[src/rtl/hex_display_sequencer_pkg.sv]
// Shared definitions for the hex display sequencer: blank segment code,
// FSM state encoding and the digit index width helper.
package hex_display_sequencer_pkg;

    localparam logic [6:0] SEG_BLANK = 7'h7F;

    typedef enum logic [1:0] {
        ST_IDLE   = 2'd0,
        ST_SCAN   = 2'd1,
        ST_COMMIT = 2'd2
    } state_t;

    // A single digit still needs a one-bit index register.
    function automatic int idx_width(input int n);
        return (n <= 2) ? 1 : $clog2(n);
    endfunction

endpackage

[src/rtl/hex_display_sequencer_hexadigit4.sv]
// Combinational nibble to active-low seven-segment decoder (bit 6 = g, bit 0 = a).
module hexadigit4 (
    input  logic [3:0] nib,
    output logic [6:0] seg
);

    // Fixed glyph table for 0..F.
    always_comb begin
        seg = 7'h7F;
        case (nib)
            4'h0: seg = 7'h40;
            4'h1: seg = 7'h79;
            4'h2: seg = 7'h24;
            4'h3: seg = 7'h30;
            4'h4: seg = 7'h19;
            4'h5: seg = 7'h12;
            4'h6: seg = 7'h02;
            4'h7: seg = 7'h78;
            4'h8: seg = 7'h00;
            4'h9: seg = 7'h10;
            4'hA: seg = 7'h08;
            4'hB: seg = 7'h03;
            4'hC: seg = 7'h46;
            4'hD: seg = 7'h21;
            4'hE: seg = 7'h06;
            4'hF: seg = 7'h0E;
            default: seg = 7'h7F;
        endcase
    end

endmodule

[src/rtl/hex_display_sequencer.sv]
// Captures a word, scans its nibbles MSB-first through one shared decoder
// into a shadow bank, then commits the whole bank to the displays at once.
//
// state  | meaning
// IDLE   | ready for a new word; displays hold last committed value
// SCAN   | decoding nibble idx into shadow slot idx, counting down to 0
// COMMIT | copy shadow bank to hex_out in one edge and pulse done
module hex_display_sequencer
    import hex_display_sequencer_pkg::*;
#(
    parameter int NUM_DIGITS    = 4,
    parameter bit BLANK_LEADING = 1'b1
) (
    input  logic                    clk,
    input  logic                    rst_n,
    input  logic                    in_valid,
    input  logic [4*NUM_DIGITS-1:0] in_data,
    output logic                    in_ready,
    output logic [7*NUM_DIGITS-1:0] hex_out,
    output logic                    busy,
    output logic                    done
);

    localparam int IW = idx_width(NUM_DIGITS);

    state_t                    state;
    logic [IW-1:0]             idx;
    logic                      seen_nz;
    logic [4*NUM_DIGITS-1:0]   word;
    logic [7*NUM_DIGITS-1:0]   shadow;
    logic [3:0]                nib;
    logic [6:0]                seg;
    logic [6:0]                slot;

    assign nib      = word[int'(idx) * 4 +: 4];
    assign in_ready = (state == ST_IDLE) & rst_n;
    assign busy     = (state != ST_IDLE);

    hexadigit4 u_dec (
        .nib (nib),
        .seg (seg)
    );

    // Leading zeros are blanked until the first non-zero nibble; digit 0 always shows.
    always_comb begin
        slot = seg;
        if (BLANK_LEADING && !seen_nz && (nib == 4'h0) && (idx != '0))
            slot = SEG_BLANK;
    end

    // Sequencer FSM with registered display bank and done pulse.
    always_ff @(posedge clk) begin
        if (!rst_n) begin
            state   <= ST_IDLE;
            idx     <= '0;
            seen_nz <= 1'b0;
            word    <= '0;
            shadow  <= {NUM_DIGITS{SEG_BLANK}};
            hex_out <= {NUM_DIGITS{SEG_BLANK}};
            done    <= 1'b0;
        end else begin
            done <= 1'b0;
            case (state)
                ST_IDLE: begin
                    if (in_valid) begin
                        word    <= in_data;
                        idx     <= IW'(NUM_DIGITS - 1);
                        seen_nz <= 1'b0;
                        state   <= ST_SCAN;
                    end
                end
                ST_SCAN: begin
                    shadow[int'(idx) * 7 +: 7] <= slot;
                    if (nib != 4'h0)
                        seen_nz <= 1'b1;
                    if (idx == '0)
                        state <= ST_COMMIT;
                    else
                        idx <= idx - 1'b1;
                end
                ST_COMMIT: begin
                    hex_out <= shadow;
                    done    <= 1'b1;
                    state   <= ST_IDLE;
                end
                default: state <= ST_IDLE;
            endcase
        end
    end

endmodule

[config.mk]
export PLATFORM = ihp-sg13g2
export DESIGN_NAME = hex_display_sequencer
export DESIGN_NICKNAME = d
export VERILOG_FILES = /design/src/rtl/hex_display_sequencer_pkg.sv /design/src/rtl/hex_display_sequencer_hexadigit4.sv /design/src/rtl/hex_display_sequencer.sv
export SDC_FILE = /design/constraint.sdc
export NUM_CORES = 1
export LEC_CHECK = 0
export ABC_AREA = 1
export BUFFER_PORTS_ARGS = -buffer_cell sg13g2_buf_2
export CAP_MARGIN = 20
export CORE_AREA = 25 25 135 149
export DETAILED_ROUTE_END_ITERATION = 10
export DIE_AREA = 0 0 160 174
export GPL_TIMING_DRIVEN = 0
export PLACE_DENSITY = 0.76
export SYNTH_ARGS = -nofsm -noshare
export SYNTH_HDL_FRONTEND = slang
export SYNTH_SLANG_ARGS = --single-unit
[constraint.sdc]
create_clock -name clk -period 1.1 [get_ports clk]
set_input_delay 0.11 -clock clk [delete_from_list [all_inputs] [get_ports clk]]
set_output_delay 0.11 -clock clk [all_outputs]
set_load 0.05 [all_outputs]
# After elaboration in Yosys (flattened, before gate mapping)

Memories as Yosys holds them, arrays and structs flattened.
Cells that the tools add are included.

$mul: 1
Shift operators: 3
Bitwise operators: 1
Equal/unequal tests: 6
Reductions and logical operators: 14
Add/sub/neg operators: 2
Muxes and demuxes: 12

Operators by type and width:

| cell                                                  | number |
|---|---|
| negator 5 -> 33 bit                                   | 1 |
| variable shift 7 x 33 -> 28 bit, first input constant | 1 |
| variable part select 7 x 33 -> 28 bit                 | 1 |
| bitwise mux 28 bit                                    | 1 |
| variable part select 16 x 5 -> 4 bit                  | 1 |
| 2-to-1 mux 2 bit                                      | 4 |
| != test 2 bit, second input constant                  | 4 |
| one-hot mux 2 bit (2 select lines)                    | 2 |
| 2-to-1 mux 7 bit                                      | 1 |
| AND reduction 3 bit                                   | 2 |
| nonzero test 2 bit                                    | 3 |
| multiplier 2 x 3 -> 5 bit, second input constant      | 1 |
| zero test 2 bit                                       | 2 |
| zero test 4 bit                                       | 1 |
| AND reduction 2 bit                                   | 2 |
| nonzero test 4 bit                                    | 1 |
| 2-to-1 mux 1 bit                                      | 3 |
| == test 2 x 1 -> 1 bit, second input constant         | 1 |
| == test 2 bit, second input constant                  | 1 |
| logical AND 1 bit                                     | 2 |
| one-hot mux 1 bit (2 select lines)                    | 1 |
| subtractor 2 x 1 -> 2 bit, second input constant      | 1 |
| AND 1 bit                                             | 1 |
| zero test 1 bit                                       | 1 |

Logic and storage cells: 47
Input bits: 19
ROM bits: 112
Memories: 1
Register bits after elaboration: 78

Memory list:

| memory          | depth | bits a word | rd ports | clocked after memory_dff | write ports | RTL line                               | RTL |
|---|---|---|---|---|---|---|---|
| (no name shown) | 16    | 7           | 1        | 0                        | 0           | hex_display_sequencer_hexadigit4.sv:10 | `case (nib)` |

# Logic depth before layout (Yosys ltp)

Gate-level depths: netlist of the first run.

Depth in word-level cells: 7
Gate-level depth with buffers: 13

# By module

Synthesis of the first run repeated with hierarchy kept, for this count alone.

Cells, all modules: 430
Area total of the unflattened synthesis: 6765.8 um^2

Modules (own cells, without submodules):

| module                | times used | cells an instance | area an instance (um^2) |
|---|---|---|---|
| hex_display_sequencer | 1          | 395               | 6453.8 |
| hexadigit4            | 1          | 35                | 312.0 |

# Worst setup path before layout of the first run

OpenSTA, ideal clock, no wires.

Path type: reg2reg
Start: register idx[0]
End: register shadow[3]
Data required time: 0.982 ns
Period minus slack after synthesis: 1.125 ns
Data arrival time: 1.007 ns
Stages on the path, launching flop included: 13
Library setup time: 0.118 ns
Path slack: -0.025 ns
Cell sequence: dfrbpq_1 buf_16 nor2_2 nand2_1 nor2b_1 nand2_2 inv_4 nand2_1 nor2_2 nand2_2 nand3_1 nand2_1 nand2_1

Word-level cells in the longest chain between the ends: 7
Elaborated cells between the ends (all ways): 12
Classes of those cells: 1 x add/sub; 1 x mul; 3 x shift; 2 x mux; 4 x reduce/logical; 1 x memory

Ends and longest elaborated chain:

| what                                                        | RTL line                    | RTL |
|---|---|---|
| from (decl)                                                 | hex_display_sequencer.sv:27 | `logic [IW-1:0] idx;` |
| from (signal assigned)                                      | hex_display_sequencer.sv:67 | `idx <= IW'(NUM_DIGITS - 1);` |
| from (signal assigned)                                      | hex_display_sequencer.sv:79 | `idx <= idx - 1'b1;` |
| branches (longest 6 deep; another with negator 5 -> 33 bit) | -                           |  |
| bitwise mux 28 bit (*)                                      | hex_display_sequencer.sv:73 | `shadow[int'(idx) * 7 +: 7] <= slot;` |
| to (signal assigned)                                        | hex_display_sequencer.sv:58 | `shadow <= {NUM_DIGITS{SEG_BLANK}};` |
| to (signal, indexed assignment)                             | hex_display_sequencer.sv:73 |  |
| to (decl)                                                   | hex_display_sequencer.sv:30 | `logic [7*NUM_DIGITS-1:0] shadow;` |

Every way passes the cells marked *.
A chain may end at the register's enable or synchronous reset.

# Worst setup path after layout of the first run

Start: register idx[1]
End: register shadow[17]

Same word-level chain as after synthesis.

==> reports/results.md, run 1 <==
| Step | Parameter | Value |
| --- | --- | --- |
| run status | Result of the run | finished, violations left |
| run status | Violations in the final reports | max-fanout violations, negative setup slack |
| die | Height of the die | 174 µm |
| yosys | Sequential element share of the synthesized area | 57.7% |
| route | Detailed router's first-iteration violation count | 288 |
| sta | Achievable frequency | 728 MHz |
| min path | Worst hold stages | 4 |
| place | Worst-case setup slack after placement | -0.429 ns |
| route | Detail-routed via count per cell | 5.26 |
| min path | Min-delay worst type | in -> reg |
| worst setup path | Worst Path Class, Setup | reg -> reg |
| cts | CTS tree | built |
| final layout | Number of standard cells in the final layout excluding fillers | 658 |
| place | Post-placement cell area | 7760 µm² |
| cts | Clock slew seen by the registers of the worst setup and hold paths | 0.04 ns |
| global route | Sum of overflow across all layers after global routing | 0 |
| die | Die area | 27800 µm² |
| sta | Transition time of the tightest slew-check pin | 0.220 ns |
| global route | Via count of the first global-routing pass | 3330 |
| final layout | Commonest non-fill, non-tap cell in the layout | sg13g2_tiehi |
| worst setup path | Critical R2R Capture | shadow[17] |
| sta | Number of max-fanout violations in the final report | 1 |
| sta | Worst-case hold slack | 0.0865 ns |
| die | Starting Density | 50.1% |
| run | Number of max-cap violations | 0 |
| sta | Post-route worst setup slack | -0.274 ns |
| final layout | Share of post-route cells with drive strength above 1 | 24.2% |
| worst setup path | Register-to-Register Setup Slack | -0.27 ns |
| place | Gp weighted congestion | 0.481 |
| yosys | Syn Area/Cell | 15.6 µm² |
| final layout | Area of the multi-input gates | 2400 µm² |
| pwr | Combinational share of power | 16.0% |
| route | ANT nets after route | 0 |
| worst setup path | Worst Path Required | 1.32 ns |
| cts | Clk buf depth | 2 |
| global route | Antenna violations before repair | 0 |
| cts | Total clock buffers created by CTS | 17 |
| cts | Buffer type at the clock tree root | sg13g2_buf_4 |
| cts | Clock Sink Count | 78 |
| die | Well Taps | 0 |
| sta | Count of final setup violators | 28 |
| final layout | # fillers | 627 |
| pwr | Share of total power in sequential cells | 55.2% |
| global route | Combined global-route utilization of all metal layers | 6.68% |
| yosys | Ys Warns | 1 |
| final layout | Commonest cells after routing, fill and taps aside | 78 x sg13g2_tiehi, 76 x sg13g2_a21oi_1, 76 x sg13g2_dfrbpq_1 |
| pwr | Overall power | 6.97 mW |
| die | Core Box Area | 13200 µm² |
| route | Post-route DRC | 0 |
| pwr | Leakage power | 320 nW |
| pwr | Net Switching | 1.52 mW |
| yosys | Cell count after synthesis | 425 |
| place | DP Cell Count | 569 |
| worst setup path | Worst endpoint data arrival time | 1.59 ns |
| sta | Time the worst path needs with I/O delays and setup | 1.37 ns |
| final layout | Post-route standard cell area excluding fillers | 9140 µm² |
| pwr | Power density cells | 762 nW/µm² |
| die | Number of rows in the core area | 32 |
| place | Number of port buffers | 48 |
| die | Top-level port count | 50 |
| final layout | Net count reported at finish | 665 |
| pwr | Power Internal | 5.44 mW |
| sta | Unrepaired setup endpoints after global routing | true |
| pwr | Maximum resistive drop on vdd | 14000 µV |
| global route | Global-route wire length before repair | 21300 µm |
| final layout | Sequential cell area | 3820 µm² |
| worst setup path | Critical path startpoint category | flip-flop |
| final layout | Area growth from synthesis to final layout | 37.9% |
| final layout | Number of antenna diodes | 0 |
| worst setup path | Worst reg2reg path startpoint | idx[1] |
| route | Drt pass-1 iters | 4 |
| route | Per-cell routed wire length | 21.0 µm |
| pwr | Sw Share | 21.8% |
| cts | Clock latency on the worst-skew pair | 0.34 ns |
| min path | End point of the most critical hold path | word[0] |
| sta | Final clock period utilization by the worst path | 125% |
| worst setup path | Path depth of the worst reg2reg path | 14 |
| sta | Worst setup skew after layout | 0.00617 ns |
| yosys | Post-Syn Area | 6630 µm² |
| global route | Largest net degree at the start of global routing | 17 |
| sta | Total count of hold-check failures in the final report | 0 |
| yosys | Number of distinct standard cells referenced by the synthesized netlist | 21 |
| worst setup path | Sort of element at the end of the critical path | flip-flop |
| die | Die X | 160 µm |
| yosys | Number of flip-flops and latches in the synthesized netlist | 78 |
| sta | Final slew viol count | 0 |
| worst setup path | Crit path max fanout | 8 |
| pwr | Clock power share | 28.7% |
| cts | H-tree depth reported by CTS | 4 |
| sta | Relative max-transition margin | 91.2% |
| route | Via count of the routed design | 3458 |
| place | Post-detailed-placement half-perimeter wirelength | 9560 µm |
| min path | Worst Hold Launch | rst_n |
| route | Drt total wl | 13800 µm |
==> worst max-delay path, cell delays in order (launching register included) <==
cell	delay, ns
sg13g2_dfrbpq_2	0.20
sg13g2_buf_8	0.08
sg13g2_buf_16	0.07
sg13g2_nor2_2	0.04
sg13g2_nand2_2	0.04
sg13g2_nand2_2	0.05
sg13g2_nor2_2	0.10
sg13g2_buf_1	0.13
sg13g2_buf_1	0.09
sg13g2_nor3_1	0.04
sg13g2_nor2b_1	0.07
sg13g2_nand3_1	0.13
sg13g2_buf_2	0.12
sg13g2_nand2_1	0.04
sg13g2_nand2_1	0.04
==> flip-flops by register name, indices dropped and copies added, names as in the netlist <==
| name | count |
|---|---|
| done | 1 |
| hex_out | 28 |
| idx | 2 |
| seen_nz | 1 |
| shadow | 28 |
| state | 2 |
| word | 16 |
==> final cells by class <==
cell class | instances | area share, %
Tie cell | 78 | 6.19
Timing Repair Buffer | 126 | 14.1
Clock buffer | 29 | 5.24
Buffer | 19 | 2.28
Multi-Input combinational cell | 262 | 26.2
Inverter | 64 | 4.09
Sequential cell | 78 | 41.8
Clock inverter | 2 | 0.119
==> per-stage QoR <==
stage / setup TNS (ns) / util (%)
after global routing: -8.94 / 69.1
after CTS: -4.57 / 67.6
after global placement: -4.99 / 57.6
after detailed placement: -12.05 / 58.6
after floorplan: 0 / -
final: -6.29 / 69.1
==> layer usage <==
layer   wire (µm)  vias up  GRT usage, %
Metal1          -     1804             -
Metal2       7650     1501          18.8
Metal3       5120      151          8.91
Metal4       1010        2         0.224
Metal5         12        -             0
==> worst max-delay path by stage <==
stage / slack (ns) / startpoint / cells after the start / to
floorplan: 0.01 / idx[0] / 12 / shadow[0]
CTS: -0.18 / idx[0] / 13 / shadow[20]
detailed placement: -0.43 / idx[1] / 12 / shadow[10]
global route: -0.38 / idx[1] / 12 / shadow[26]
finish: -0.27 / idx[1] / 14 / shadow[17]
global placement: -0.26 / idx[0] / 12 / shadow[10]
==> power groups by stage <==
stage	clock network (mW)	logic, mW	registers [mW]
6_report	2.00	1.12	3.85
5_1_grt	2.16	1.22	3.86
4_1_cts	2.04	1.01	3.85
3_5_place_dp	0	0.787	3.88
3_3_place_gp	0	0.749	3.87
2_1_floorplan	0	0.468	3.95
==> what timing repair did <==
action | 4_1_cts | 5_1_grt
setup buffers | 29 | 15
endpoints found under the setup margin | 51 | 57
gates resized for setup | 53 | 23
cloned | 0 | 0
hold buffers | 17 | 0
pin swaps | 13 | 14
hold endpoints to repair | 16 | 0
==> cell usage after synthesis (all sizes together) <==
master,n,area share [%]
a21oi,80,11
a22oi,1,0.16
and2,1,0.14
buf,20,3.0
dfrbpq,78,58
inv,64,5.6
nand2,82,9.3
nand2b,2,0.27
nand3,14,1.9
nor2,29,3.7
nor2b,2,0.27
nor3,1,0.14
o21ai,50,6.8
tiehi,1,0.11
==> cells by family after synthesis <==
logic type | count (synthesis) | share of synthesized area (%)
DFF | 78 | 57.7
buffers and inverters | 84 | 8.57
AOI/OAI and AO/OA | 131 | 18.0
and+or+nand+nor | 131 | 15.7
other | 1 | 0.109
Note: power is estimated with default switching activity, not from simulation.
==> inputs of run 2 (changes only) <==
--- a/config.mk
+++ b/config.mk
@@ -8,9 +8,9 @@
 export ABC_AREA = 1
 export BUFFER_PORTS_ARGS = -buffer_cell sg13g2_buf_2
 export CAP_MARGIN = 20
-export CORE_AREA = 25 25 135 149
+export CORE_AREA = 20 20 130 144
 export DETAILED_ROUTE_END_ITERATION = 10
-export DIE_AREA = 0 0 160 174
+export DIE_AREA = 0 0 150 164
 export GPL_TIMING_DRIVEN = 0
 export PLACE_DENSITY = 0.76
 export SYNTH_ARGS = -nofsm -noshare
==> reports/results.md, run 2 (same netlist as run 1, synthesis figures left out) <==
| Step | Parameter | Value | vs previous |
| --- | --- | --- | --- |
| final layout | Area of the multi-input gates | 2440 µm² | was 2400 µm² |
| final layout | Commonest cells after routing, fill and taps aside | 78 x sg13g2_tiehi, 77 x sg13g2_a21oi_1, 76 x sg13g2_dfrbpq_1 | was 78 x sg13g2_tiehi, 76 x sg13g2_a21oi_1, 76 x sg13g2_dfrbpq_1 |
| sta | Total count of hold-check failures in the final report | 0 | unchanged |
| worst setup path | Critical path startpoint category | flip-flop | unchanged |
| worst setup path | Worst reg2reg path startpoint | idx[1] | unchanged |
| route | Drt total wl | 13700 µm | was 13800 µm |
| sta | Final slew viol count | 0 | unchanged |
| die | Die area | 24600 µm² | was 27800 µm² |
| sta | Achievable frequency | 706 MHz | was 728 MHz |
| global route | Antenna violations before repair | 0 | unchanged |
| route | Detail-routed via count per cell | 5.29 | was 5.26 |
| sta | Worst-case hold slack | 0.0980 ns | was 0.0865 ns |
| pwr | Leakage power | 315 nW | was 320 nW |
| worst setup path | Crit path max fanout | 8 | unchanged |
| worst setup path | Register-to-Register Setup Slack | -0.32 ns | was -0.27 ns |
| route | ANT nets after route | 0 | unchanged |
| die | Top-level port count | 50 | unchanged |
| run | Number of max-cap violations | 0 | unchanged |
| final layout | Area growth from synthesis to final layout | 39.0% | was 37.9% |
| min path | Worst hold stages | 4 | unchanged |
| die | Core Box Area | 13200 µm² | unchanged |
| route | Drt pass-1 iters | 4 | unchanged |
| sta | Post-route worst setup slack | -0.316 ns | was -0.274 ns |
| pwr | Maximum resistive drop on vdd | 9390 µV | was 14000 µV |
| worst setup path | Worst endpoint data arrival time | 1.64 ns | was 1.59 ns |
| sta | Time the worst path needs with I/O delays and setup | 1.42 ns | was 1.37 ns |
| sta | Transition time of the tightest slew-check pin | 0.247 ns | was 0.220 ns |
| sta | Unrepaired setup endpoints after global routing | true | unchanged |
| sta | Worst setup skew after layout | 0.00213 ns | was 0.00617 ns |
| die | Well Taps | 0 | unchanged |
| global route | Largest net degree at the start of global routing | 17 | unchanged |
| sta | Number of max-fanout violations in the final report | 1 | unchanged |
| worst setup path | Worst Path Class, Setup | reg -> reg | unchanged |
| cts | H-tree depth reported by CTS | 4 | unchanged |
| min path | End point of the most critical hold path | word[2] | was word[0] |
| worst setup path | Cells traversed along the worst timing path | buf_8 -> buf_16 -> nor2_2 -> nand2_1 -> nand2_2 -> nor2_2 -> nor2_2 -> nand2_2 -> nor2b_2 -> nand3_1 -> buf_4 -> nand2_1 -> nand2_1 | was buf_8 -> buf_16 -> nor2_2 -> nand2_2 -> nand2_2 -> nor2_2 -> buf_1 -> buf_1 -> nor3_1 -> nor2b_1 -> nand3_1 -> buf_2 -> nand2_1 -> nand2_1 |
| place | Post-placement cell area | 7760 µm² | unchanged |
| global route | Combined global-route utilization of all metal layers | 7.61% | was 6.68% |
| die | Height of the die | 164 µm | was 174 µm |
| final layout | # fillers | 630 | was 627 |
| route | Per-cell routed wire length | 21.1 µm | was 21.0 µm |
| cts | Total clock buffers created by CTS | 17 | unchanged |
| global route | Sum of overflow across all layers after global routing | 0 | unchanged |
| run status | Violations in the final reports | max-fanout violations, negative setup slack | unchanged |
| cts | Clk buf depth | 2 | unchanged |
| worst setup path | Worst Path Required | 1.32 ns | about the same |
| pwr | Power density cells | 757 nW/µm² | was 762 nW/µm² |
| cts | CTS tree | built | unchanged |
| worst setup path | Path depth of the worst reg2reg path | 13 | was 14 |
| die | Starting Density | 50.1% | unchanged |
| place | Number of port buffers | 48 | unchanged |
| cts | Clock slew seen by the registers of the worst setup and hold paths | 0.03 ns | was 0.04 ns |
| place | Post-detailed-placement half-perimeter wirelength | 9260 µm | was 9560 µm |
| final layout | Share of post-route cells with drive strength above 1 | 27.0% | was 24.2% |
| min path | Worst Hold Launch | rst_n | unchanged |
| sta | Count of final setup violators | 29 | was 28 |
| place | Gp weighted congestion | 0.507 | was 0.481 |
| pwr | Overall power | 6.98 mW | was 6.97 mW |
| final layout | Commonest non-fill, non-tap cell in the layout | sg13g2_tiehi | unchanged |
| route | Post-route DRC | 0 | unchanged |
| global route | Global-route wire length before repair | 20900 µm | was 21300 µm |
| final layout | Sequential cell area | 3820 µm² | unchanged |
| worst setup path | Slowest-stage cell, CP | sg13g2_dfrbpq_2 | unchanged |
| worst setup path | Critical R2R Capture | shadow[17] | unchanged |
| cts | Clock latency on the worst-skew pair | 0.33 ns | was 0.34 ns |
| route | Via count of the routed design | 3431 | was 3458 |
| sta | Relative max-transition margin | 90.1% | was 91.2% |
| worst setup path | Largest stage delay on the critical path | 0.20 ns | about the same |
| run status | Result of the run | finished, violations left | unchanged |
| final layout | Number of antenna diodes | 0 | unchanged |
| die | Number of rows in the core area | 32 | unchanged |
| final layout | Top Registers | hex_out: 28 flops, shadow: 28 flops, word: 16 flops | unchanged |
| route | Detailed router's first-iteration violation count | 158 | was 288 |
| worst setup path | Sort of element at the end of the critical path | flip-flop | unchanged |
| die | Die X | 150 µm | was 160 µm |
| sta | Final clock period utilization by the worst path | 129% | was 125% |
| final layout | Post-route standard cell area excluding fillers | 9220 µm² | was 9140 µm² |
| min path | Min-delay worst type | in -> reg | unchanged |
| cts | Buffer type at the clock tree root | sg13g2_buf_4 | unchanged |
| global route | Via count of the first global-routing pass | 3417 | was 3330 |
| cts | Clock Sink Count | 78 | unchanged |
| final layout | Net count reported at finish | 656 | was 665 |
==> run 2: layout make-up <==
cell class                      count  area share (%)
Buffer                             20            2.40
Clock buffer                       29            5.20
Clock inverter                      2           0.118
Inverter                           64            4.08
Multi-Input combinational cell    262            26.5
Sequential cell                    78            41.5
Tie cell                           78            6.14
Timing Repair Buffer              116            14.0
==> run 2: critical path: cells and delay by family (launching register included) <==
kind / cells / cell delay [ns]
buf+inv: 3 / 0.27
flops: 1 / 0.20
simple gates: 10 / 0.84
==> run 2: stage by stage <==
stage / util, % / instances / setup TNS (ns) / setup WS (ns)
final: 69.6 / 649 / -7.40 / -0.316
after global routing: 69.6 / 649 / -9.47 / -0.382
after CTS: 68.1 / 643 / -4.57 / -0.194
after detailed placement: 58.6 / 569 / -12.35 / -0.450
after global placement: 57.6 / 550 / -4.94 / -0.259
after floorplan: - / 502 / 0 / 0.0128
==> run 2: where the power goes <==
part	internal (mW)	switching, mW
Combinational	0.448	0.692
Clock	1.22	0.762
Sequential	3.79	0.0590
Total	5.46	1.51
==> run 2: how the worst max path moves through the flow <==
stage	from	endpoint	slack, ns	depth (start not counted)
after floorplan	idx[0]	shadow[0]	0.01	12
after global placement	idx[0]	shadow[10]	-0.26	12
after detailed placement	idx[1]	shadow[10]	-0.45	12
after CTS	idx[1]	shadow[20]	-0.19	13
after global routing	idx[1]	shadow[24]	-0.38	13
final	idx[1]	shadow[17]	-0.32	13
==> run 2: metal layers <==
metal / GRT usage [%] / vias to the layer above / routed length [µm]
Metal1: - / 1794 / -
Metal2: 21.5 / 1501 / 7830
Metal3: 10.0 / 132 / 4880
Metal4: 0.341 / 4 / 908
Metal5: 0 / - / 36
==> run 2: what timing repair did <==
item / CTS / global route
resized for setup: 56 / 43
setup endpoints to repair: 49 / 64
pin swaps: 14 / 18
hold endpoints to repair: 16 / 0
setup buffers: 27 / 7
hold buffers: 17 / 0
gates cloned: 0 / 0
==> inputs of run 3 (changes only) <==
--- a/config.mk
+++ b/config.mk
@@ -12,7 +12,7 @@
 export DETAILED_ROUTE_END_ITERATION = 10
 export DIE_AREA = 0 0 150 164
 export GPL_TIMING_DRIVEN = 0
-export PLACE_DENSITY = 0.76
+export PLACE_DENSITY = 0.74
 export SYNTH_ARGS = -nofsm -noshare
 export SYNTH_HDL_FRONTEND = slang
 export SYNTH_SLANG_ARGS = --single-unit
==> reports/results.md, run 3 (same netlist as run 1, synthesis figures left out) <==
| Step | Parameter | Value | vs previous |
| --- | --- | --- | --- |
| route | ANT nets after route | 0 | unchanged |
| worst setup path | Slowest-stage cell, CP | sg13g2_dfrbpq_2 | unchanged |
| global route | Combined global-route utilization of all metal layers | 7.57% | was 7.61% |
| final layout | Net count reported at finish | 668 | was 656 |
| worst setup path | Critical path startpoint category | flip-flop | unchanged |
| place | Post-placement cell area | 7760 µm² | unchanged |
| pwr | Power density cells | 763 nW/µm² | was 757 nW/µm² |
| worst setup path | Buf+Inv Stages, Crit Path | 4 | was 3 |
| final layout | Share of post-route cells with drive strength above 1 | 24.2% | was 27.0% |
| die | Core Box Area | 13200 µm² | unchanged |
| route | Detail-routed via count per cell | 5.33 | was 5.29 |
| min path | Worst Hold Launch | rst_n | unchanged |
| die | Top-level port count | 50 | unchanged |
| route | Post-route DRC | 0 | unchanged |
| final layout | Top Registers | hex_out: 28 flops, shadow: 28 flops, word: 16 flops | unchanged |
| cts | Total clock buffers created by CTS | 17 | unchanged |
| worst setup path | Worst Path Required | 1.31 ns | was 1.32 ns |
| place | Gp weighted congestion | 0.509 | was 0.507 |
| sta | Relative max-transition margin | 90.7% | was 90.1% |
| route | Via count of the routed design | 3520 | was 3431 |
| sta | Final slew viol count | 0 | unchanged |
| sta | Total count of hold-check failures in the final report | 0 | unchanged |
| min path | End point of the most critical hold path | word[4] | was word[2] |
| sta | Count of final setup violators | 29 | unchanged |
| route | Per-cell routed wire length | 21.2 µm | was 21.1 µm |
| sta | Transition time of the tightest slew-check pin | 0.232 ns | was 0.247 ns |
| sta | Unrepaired setup endpoints after global routing | true | unchanged |
| final layout | Area growth from synthesis to final layout | 38.7% | was 39.0% |
| die | Well Taps | 0 | unchanged |
| cts | Clk buf depth | 2 | unchanged |
| pwr | Maximum resistive drop on vdd | 9390 µV | about the same |
| sta | Achievable frequency | 708 MHz | was 706 MHz |
| sta | Post-route worst setup slack | -0.313 ns | was -0.316 ns |
| route | Drt pass-1 iters | 4 | unchanged |
| cts | Clock Sink Count | 78 | unchanged |
| sta | Worst-case hold slack | 0.0671 ns | was 0.0980 ns |
| sta | Number of max-fanout violations in the final report | 1 | unchanged |
| worst setup path | Cells traversed along the worst timing path | buf_4 -> nor2_2 -> nand2_2 -> nor2b_2 -> nand2_2 -> buf_1 -> a21oi_1 -> o21ai_1 -> buf_1 -> buf_1 -> a21oi_1 -> nand2b_1 | was buf_8 -> buf_16 -> nor2_2 -> nand2_1 -> nand2_2 -> nor2_2 -> nor2_2 -> nand2_2 -> nor2b_2 -> nand3_1 -> buf_4 -> nand2_1 -> nand2_1 |
| worst setup path | Crit path max fanout | 6 | was 8 |
| final layout | Number of antenna diodes | 0 | unchanged |
| cts | H-tree depth reported by CTS | 4 | unchanged |
| min path | Min-delay worst type | in -> reg | unchanged |
| worst setup path | Critical R2R Capture | shadow[5] | was shadow[17] |
| final layout | # fillers | 657 | was 630 |
| cts | CTS tree | built | unchanged |
| place | Number of port buffers | 48 | unchanged |
| pwr | Leakage power | 310 nW | was 315 nW |
| cts | Clock latency on the worst-skew pair | 0.34 ns | was 0.33 ns |
| route | Drt total wl | 14000 µm | was 13700 µm |
| sta | Time the worst path needs with I/O delays and setup | 1.41 ns | was 1.42 ns |
| worst setup path | Path depth of the worst reg2reg path | 12 | was 13 |
| sta | Worst setup skew after layout | 0.00527 ns | was 0.00213 ns |
| place | Post-detailed-placement half-perimeter wirelength | 9440 µm | was 9260 µm |
| worst setup path | Sort of element at the end of the critical path | flip-flop | unchanged |
| final layout | Post-route standard cell area excluding fillers | 9190 µm² | was 9220 µm² |
| run status | Violations in the final reports | max-fanout violations, negative setup slack | unchanged |
| worst setup path | Worst Path Class, Setup | reg -> reg | unchanged |
| place | DP Cell Count | 569 | unchanged |
| die | Die X | 150 µm | unchanged |
| global route | Global-route wire length before repair | 20600 µm | was 20900 µm |
| die | Die area | 24600 µm² | unchanged |
| die | Height of the die | 164 µm | unchanged |
| global route | Via count of the first global-routing pass | 3321 | was 3417 |
| global route | Antenna violations before repair | 0 | unchanged |
| run | Number of max-cap violations | 0 | unchanged |
| die | Number of rows in the core area | 32 | unchanged |
| cts | Clock slew seen by the registers of the worst setup and hold paths | 0.04 ns | was 0.03 ns |
| run status | Result of the run | finished, violations left | unchanged |
| global route | Largest net degree at the start of global routing | 17 | unchanged |
| sta | Final clock period utilization by the worst path | 128% | was 129% |
| cts | Buffer type at the clock tree root | sg13g2_buf_4 | unchanged |
| die | Starting Density | 50.1% | unchanged |
| worst setup path | Register-to-Register Setup Slack | -0.31 ns | was -0.32 ns |
| worst setup path | Largest stage delay on the critical path | 0.20 ns | about the same |
| worst setup path | Worst reg2reg path startpoint | idx[1] | unchanged |
| final layout | Number of standard cells in the final layout excluding fillers | 661 | was 649 |
| pwr | Overall power | 7.01 mW | was 6.98 mW |
| min path | Worst hold stages | 4 | unchanged |
| route | Detailed router's first-iteration violation count | 218 | was 158 |
| worst setup path | Family with the most delay on the worst path | simple AND/OR/NAND/NOR gates | unchanged |
| global route | Sum of overflow across all layers after global routing | 0 | unchanged |
| final layout | Commonest cells after routing, fill and taps aside | 78 x sg13g2_a21oi_1, 78 x sg13g2_tiehi, 76 x sg13g2_dfrbpq_1 | was 78 x sg13g2_tiehi, 77 x sg13g2_a21oi_1, 76 x sg13g2_dfrbpq_1 |
| worst setup path | CP dominant cell by count | sg13g2_buf_1 |  |
| worst setup path | Worst endpoint data arrival time | 1.63 ns | was 1.64 ns |
[run 3: cell count changes in the layout (fill, tap and decap cells not counted), sizes merged]
cell and delta:
buf +12
[run 3: worst register-to-register path, delay by kind of cell, from the launching register on]
family                 cells  stage delay, ns
AO/OA/AOI/OAI              3            0.30
flip-flops                 1            0.20
buffers and inverters      4            0.34
AND/OR/NAND/NOR            5            0.44
[run 3: worst max path at each step]
stage | startpoint | end | slack [ns] | cells after the start
floorplan | idx[0] | shadow[0] | 0.01 | 12
global placement | idx[0] | shadow[10] | -0.25 | 12
detailed placement | idx[1] | shadow[17] | -0.41 | 12
CTS | idx[1] | shadow[17] | -0.18 | 13
global route | idx[1] | shadow[5] | -0.38 | 12
finish | idx[1] | shadow[5] | -0.31 | 12
[run 3: cell type report]
class / count / area (µm²) / share of cell area [%]
inverter: 64 / 379 / 4.13
tie: 78 / 566 / 6.16
timing repair buffer: 129 / 1340 / 14.6
buffer: 19 / 209 / 2.27
clock buffer: 29 / 479 / 5.21
multi-input combinational: 262 / 2380 / 25.9
clock inverter: 2 / 10.9 / 0.118
sequential: 78 / 3820 / 41.6
[run 3: timing repair]
action                                  in CTS  in global routing
cloned                                       0                  0
endpoints found under the setup margin      51                 53
hold buffers                                17                  0
pin swaps                                   11                 14
endpoints found under the hold margin       16                  0
setup buffers                               27                 18
resized for setup                           43                 33
[run 3: layer usage]
metal | part of all wire, % | routed length (µm) | track usage (%) | vias up
Metal2 | 57 | 7970 | 21.3 | 1575
Metal1 | - | - | - | 1806
Metal4 | 6.7 | 947 | 0.360 | 0
Metal5 | 0 | 0 | 0 | -
Metal3 | 36 | 5120 | 10.1 | 139
[run 3: where the power goes]
group          switching [mW]  total (mW)  internal (mW)
clock network           0.779        2.00           1.22
logic                   0.705        1.17          0.462
registers              0.0545        3.84           3.79
total                    1.54        7.01           5.48
[run 3: through the flow]
step / TNS, ns / setup WS (ns) / util, %
finish: -7.05 / -0.313 / 69.4
global route: -8.95 / -0.379 / 69.4
CTS: -4.32 / -0.185 / 67.3
detailed placement: -12.28 / -0.409 / 58.6
global placement: -4.94 / -0.253 / 57.6
floorplan: 0 / 0.0128 / -
